### config.mk
export PLATFORM = ihp-sg13g2
export DESIGN_NAME = random_point_sampler
export DESIGN_NICKNAME = d
export VERILOG_FILES = /design/src/rtl/random_point_sampler_pkg.sv /design/src/rtl/random_point_sampler_grid_point_check.sv /design/src/rtl/random_point_sampler.sv
export SDC_FILE = /design/constraint.sdc
export NUM_CORES = 1
export LEC_CHECK = 0
export ABC_AREA = 1
export BUFFER_PORTS_ARGS = -buffer_cell sg13g2_buf_2
export CELL_PAD_IN_SITES_DETAIL_PLACEMENT = 1
export CELL_PAD_IN_SITES_GLOBAL_PLACEMENT = 1
export CORE_ASPECT_RATIO = 0.7
export CORE_MARGIN = 20
export CORE_UTILIZATION = 37
export DETAILED_ROUTE_END_ITERATION = 10
export HOLD_SLACK_MARGIN = 0.03
export PLACE_DENSITY = 0.83
export RECOVER_POWER = 100
export SETUP_SLACK_MARGIN = 0.4
export SLEW_MARGIN = 0
export SYNTH_ARGS = -nofsm -noshare
export SYNTH_HDL_FRONTEND = slang
export SYNTH_SLANG_ARGS = --single-unit
### constraint.sdc
create_clock -name i_clk -period 1 [get_ports i_clk]
set_clock_uncertainty 0.05 [all_clocks]
set_input_delay 0.15 -clock i_clk [delete_from_list [all_inputs] [get_ports i_clk]]
set_output_delay 0.15 -clock i_clk [all_outputs]
set_load 0.1 [all_outputs]
### src/rtl/random_point_sampler_pkg.sv
// random_point_sampler_pkg: screen geometry defaults, coordinate widths and sampler states
package random_point_sampler_pkg;
  localparam int XW = 10;
  localparam int YW = 9;
  localparam int unsigned H_MAX_DEF = 640;
  localparam int unsigned V_MAX_DEF = 480;
  typedef enum logic [2:0] {
    S_UNSEEDED = 3'd0,
    S_ARM      = 3'd1,
    S_SETTLE   = 3'd2,
    S_IDLE     = 3'd3,
    S_SAMPLE   = 3'd4,
    S_VALID    = 3'd5
  } state_t;
endpackage

### src/rtl/random_point_sampler_grid_point_check.sv
// random_point_sampler_grid_point_check: snaps a candidate to the grid and tests range and repeat
// ports: i_x/i_y raw candidate, i_prev_valid/i_prev_x/i_prev_y last point,
//        o_ax/o_ay grid-aligned candidate, o_ok candidate acceptable
module random_point_sampler_grid_point_check
  import random_point_sampler_pkg::*;
#(
  parameter int unsigned H_MAX = H_MAX_DEF,
  parameter int unsigned V_MAX = V_MAX_DEF,
  parameter int unsigned SIZE  = 16
) (
  input  logic [XW-1:0] i_x,
  input  logic [YW-1:0] i_y,
  input  logic          i_prev_valid,
  input  logic [XW-1:0] i_prev_x,
  input  logic [YW-1:0] i_prev_y,
  output logic [XW-1:0] o_ax,
  output logic [YW-1:0] o_ay,
  output logic          o_ok
);
  localparam logic [XW-1:0] X_LIM = XW'(H_MAX - SIZE);
  localparam logic [YW-1:0] Y_LIM = YW'(V_MAX - SIZE);
  assign o_ax = i_x & ~XW'(SIZE - 1);
  assign o_ay = i_y & ~YW'(SIZE - 1);
  assign o_ok = (o_ax <= X_LIM) && (o_ay <= Y_LIM) &&
                !(i_prev_valid && o_ax == i_prev_x && o_ay == i_prev_y);
endmodule

### src/rtl/random_point_sampler.sv
// random_point_sampler: seeds random_generator and hands out grid-aligned on-screen points
// ports: i_clk/i_rst_n clock and async active-low reset, i_req point request,
//        i_rand_x/i_rand_y generator outputs, o_gen_init/o_gen_seed generator control,
//        o_busy searching, o_pt_valid/i_pt_ack point handshake,
//        o_pt_x/o_pt_y/o_pt_fallback presented point
module random_point_sampler
  import random_point_sampler_pkg::*;
#(
  parameter int unsigned H_MAX         = 640,
  parameter int unsigned V_MAX         = 480,
  parameter int unsigned SIZE          = 16,
  parameter int unsigned MAX_TRIES     = 15,
  parameter int unsigned SETTLE_CYCLES = 2,
  parameter int unsigned FALLBACK_X    = 320,
  parameter int unsigned FALLBACK_Y    = 240
) (
  input  logic          i_clk,
  input  logic          i_rst_n,
  input  logic          i_req,
  input  logic [XW-1:0] i_rand_x,
  input  logic [YW-1:0] i_rand_y,
  output logic          o_gen_init,
  output logic [3:0]    o_gen_seed,
  output logic          o_busy,
  output logic          o_pt_valid,
  input  logic          i_pt_ack,
  output logic [XW-1:0] o_pt_x,
  output logic [YW-1:0] o_pt_y,
  output logic          o_pt_fallback
);
  state_t          r_state, w_next;
  logic [3:0]      r_seed_cnt, r_gen_seed, r_settle;
  logic [7:0]      r_tries;
  logic            r_gen_init, r_prev_valid, r_fb;
  logic [XW-1:0]   r_pt_x, w_ax;
  logic [YW-1:0]   r_pt_y, w_ay;
  logic            w_ok, w_last;

  random_point_sampler_grid_point_check #(.H_MAX(H_MAX), .V_MAX(V_MAX), .SIZE(SIZE)) u_check (
    .i_x(i_rand_x), .i_y(i_rand_y), .i_prev_valid(r_prev_valid),
    .i_prev_x(r_pt_x), .i_prev_y(r_pt_y), .o_ax(w_ax), .o_ay(w_ay), .o_ok(w_ok)
  );

  // the current sample is the last allowed try; a reject here falls back
  assign w_last        = r_tries == 8'(MAX_TRIES - 1);
  assign o_busy        = r_state inside {S_ARM, S_SETTLE, S_SAMPLE};
  assign o_pt_valid    = r_state == S_VALID;
  assign o_gen_init    = r_gen_init;
  assign o_gen_seed    = r_gen_seed;
  assign o_pt_x        = r_pt_x;
  assign o_pt_y        = r_pt_y;
  assign o_pt_fallback = r_fb;

  always_ff @(posedge i_clk or negedge i_rst_n)
    if (!i_rst_n) r_state <= S_UNSEEDED;
    else          r_state <= w_next;

  always_comb begin
    w_next = r_state;
    case (r_state)
      S_UNSEEDED: w_next = i_req ? S_ARM : S_UNSEEDED;
      S_ARM:      w_next = S_SETTLE;
      S_SETTLE:   w_next = (r_settle == 4'(SETTLE_CYCLES - 1)) ? S_SAMPLE : S_SETTLE;
      S_IDLE:     w_next = i_req ? S_SAMPLE : S_IDLE;
      S_SAMPLE:   w_next = (w_ok || w_last) ? S_VALID : S_SAMPLE;
      S_VALID:    w_next = !i_pt_ack ? S_VALID : i_req ? S_SAMPLE : S_IDLE;
      // an already-seeded generator needs no reseed after a corrupted state
      default:    w_next = r_gen_init ? S_IDLE : S_UNSEEDED;
    endcase
  end

  always_ff @(posedge i_clk or negedge i_rst_n)
    if (!i_rst_n) begin
      r_seed_cnt   <= '0;
      r_gen_seed   <= '0;
      r_gen_init   <= 1'b0;
      r_settle     <= '0;
      r_tries      <= '0;
      r_prev_valid <= 1'b0;
      r_pt_x       <= '0;
      r_pt_y       <= '0;
      r_fb         <= 1'b0;
    end else begin
      r_seed_cnt <= r_seed_cnt + 4'd1;
      if (r_state == S_UNSEEDED && i_req) r_gen_seed <= r_seed_cnt;
      if (r_state == S_ARM) r_gen_init <= 1'b1;
      r_settle <= (r_state == S_SETTLE) ? r_settle + 4'd1 : 4'd0;
      // tries restart from zero whenever a search is entered from any other state
      r_tries  <= (r_state == S_SAMPLE) ? r_tries + 8'd1 : 8'd0;
      if (r_state == S_SAMPLE && (w_ok || w_last)) begin
        r_pt_x       <= w_ok ? w_ax : XW'(FALLBACK_X);
        r_pt_y       <= w_ok ? w_ay : YW'(FALLBACK_Y);
        r_fb         <= !w_ok;
        r_prev_valid <= 1'b1;
      end
    end
endmodule

==> reports/results.tsv <==
stage	metric	value	unit
routing	Metal4 WL	130	um
yosys	Area contributors post-synth	dfrbpq_1 (50%), nand2_1 (11%), nor2_1 (7.6%)	
critical_path	CP Class	reg -> reg	
clocking	TritonCTS Buffers	9	
critical_path	Required @ worst endpoint	1.07	ns
sta	max-fanout violation count	0	
sta	fin crit period	1.233	ns
floorplan	# IOs	50	
run_status	failing checks	setup timing	
sta	crit share post-route	1.233	
run_status	outcome	finished with violations	
floorplan	Die Wd	158.6	um
sta	Max Freq	0.8111	GHz
power	LEAKAGE	223.6	nW
yosys	Synth Area per Inst	14.02	um^2
cells_and_area	Final Cell Area	0.005984	mm^2
routing	DR vias/cell	5.435	
clocking	clk buf depth	2	
clocking	H-tree depth	3	
sta	RSZ-0062 raised after global routing	true	
global_route	total grt overflow	0	
clocking	clk sinks	37	
floorplan	initial core utilization	0.3889	
floorplan	CORE AREA	0.009373	mm^2
cells_and_area	Final nets	413	
critical_path	critical path peak fanout	6	
routing	antenna viol nets, final	0	
yosys	most frequent cell after synthesis	nand2_1	
yosys	area leader, netlist	dfrbpq_1	
routing	WL Metal3	4.101	mm
routing	WL final	10.61	mm
sta	Tightest Pin Transition	0.3213	ns
floorplan	die height	123.0	um
routing	DR iter-0 viols	77	
routing	WL Metal2	6.380	mm
critical_path	CP Launch Type	register	
cells_and_area	antenna cells	0	
global_route	number of global-route vias before repair	2250	
sta	Setup violations, final	21	
routing	DR vias	2147	
yosys	Yosys reg bits	37	
min_path	Worst Hold Class	in -> reg	
sta	Final Hold Fails	0	
yosys	Most used DFF post-synth	dfrbpq_1	
power	Max IR drop VDD	0.01285	V
place	Cells after DPL	333	
sta	Max-slew headroom	0.8719	
clocking	clock insertion delay at the later pin of the skew report	0.24	ns
routing	DR top layer	Metal4	
yosys	area share of the largest cell type after synthesis	0.4973	
routing	Pre-antenna DRT Iters	4	
yosys	synthesized instance count	260	
place	Placed Area	0.004391	mm^2
floorplan	die area	0.01952	mm^2
floorplan	Core Rows	21	
clocking	Clock Tree Root	buf_4	
routing	DR DRC count	0	
cells_and_area	share of cells above drive strength 1	0.4203	
cells_and_area	Finished Layout Cells	395	
place	DP HPWL	6.318	mm
yosys	Synth top cells by count	nand2_1 (53), nor2_1 (38), dfrbpq_1 (37)	
clocking	CTS tree	done	
critical_path	CP arrival	1.30	ns
clocking	hold_buf cts	0	
clocking	clock slew at reported path FFs	0.04	ns
global_route	pin count of the biggest net entering global routing	9	
cells_and_area	Area Overhead vs Synth	64.16	%
sta	Slew Viols, Final	0	
routing	routed len/inst	26.87	um
run	max-cap violations	0	
floorplan	tapcell count	0	
power	pwr dens	1387	mW/mm^2
yosys	sequential share of the synthesized area	0.4973	
sta	worst setup margin	-0.2329	ns
critical_path	Crit. End Element	register	
yosys	yosys warns	1	
yosys	Netlist cell types	25	
place	IO Port Bufs	33	
critical_path	r2r setup slk	-0.23	ns
global_route	global-route wire length before repair	14.90	mm
yosys	Synth Cell Area	0.003645	mm^2
global_route	Total GRT Usage	0.06745	
global_route	initial antenna violation count	0	
place	placer congestion estimate	0.5266	
==> area by class of cell <==
type                       instances  area, um^2
clock inverter                     3       16.33
multi-input combinational        173        1720
inverter                          36       252.2
sequential                        37        1849
clock buffer                      13       159.7
tie                                8       58.06
fill                             619        3389
timing repair buffer             125        1929
==> kinds of logic (layout without fill, tap and decap cells) <==
family | Yosys count | count (layout) | share of synthesized area
flops | 37 | 37 | 0.4973
buf+inv | 49 | 177 | 0.08910
xor+xnor | 12 | 12 | 0.04778
mux | 1 | 1 | 0.004978
other cells | 1 | 8 | 0.001991
simple gates | 146 | 146 | 0.3240
compound gates | 14 | 14 | 0.03484
==> worst max-delay path, cell delays in order (launching register included) <==
cell and delay [ns]:
dfrbpq_2 0.22, xnor2_1 0.12, nand2_1 0.12, nor2_2 0.09, nand3_1 0.13, nand2_2 0.10, nand2_2 0.17, nand2_2 0.07
nand2_2 0.05
==> per-layer routing <==
layer   track usage  vias to the layer above
Metal1            -                     1095
Metal2       0.1769                     1024
Metal3       0.1021                       28
Metal4            0                        0
Metal5            0                        -
==> flip-flops by register name (all words and copies together), names as in the netlist <==
signal / flops
o_pt_fallback: 1
o_gen_init: 1
o_pt_y: 5
r_prev_valid: 1
r_tries: 8
r_settle: 4
o_gen_seed: 4
r_seed_cnt: 4
r_state: 3
o_pt_x: 6
==> path summary, 6_finish.rpt <==
path                                    start       endpoint  depth (start not counted)
worst min register to register  r_seed_cnt[2]  r_seed_cnt[2]                          1
worst min-delay path              i_rand_x[5]      o_pt_x[5]                          4
min in group asynchronous             i_rst_n     r_state[1]                          1
worst max register to register      o_pt_y[7]      o_pt_y[6]                          8
worst max-delay path                o_pt_y[7]      o_pt_y[6]                          8
max in group asynchronous             i_rst_n  o_pt_fallback                          3
==> timing repair <==
| item | in CTS | in global routing |
|---|---|---|
| pin swaps | 20 | 23 |
| resized for setup | 109 | 48 |
| setup endpoints to repair | 53 | 53 |
| setup buffers | 27 | 19 |
==> layout by cell type (no fill, tap or decap), drive strengths merged <==
master and count:
nand2b 3, nand4 1, nor2b 2, dfrbpq 37, nand3 28, o21ai 7
a21oi 7, mux2 1, xnor2 9, and2 1, nor4 1, or3 1
tielo 8, nor3 14, xor2 3, inv 39, nand2 56, buf 138
nor2 39
==> stage by stage <==
stage	TNS, ns	total power (W)	setup slack (ns)	util	hold slack, ns
detailed placement	-1.313	0.005487	-0.1192	0.4684	0.2188
CTS	-0.9102	0.007732	-0.08725	0.5968	0.1022
global placement	-1.024	0.005414	-0.08824	0.4684	0.2141
finish	-3.088	0.008297	-0.2329	0.6384	0.1323
floorplan	-1.943	0.004750	-0.1922	-	0.1970
global route	-4.581	0.008611	-0.3058	0.6384	0.1131
==> report_power, final <==
group          internal (W)  switching [W]
registers           0.00258       0.000304
logic               0.00227        0.00238
clock network      0.000384       0.000382
(Power assumes the default switching activity.)
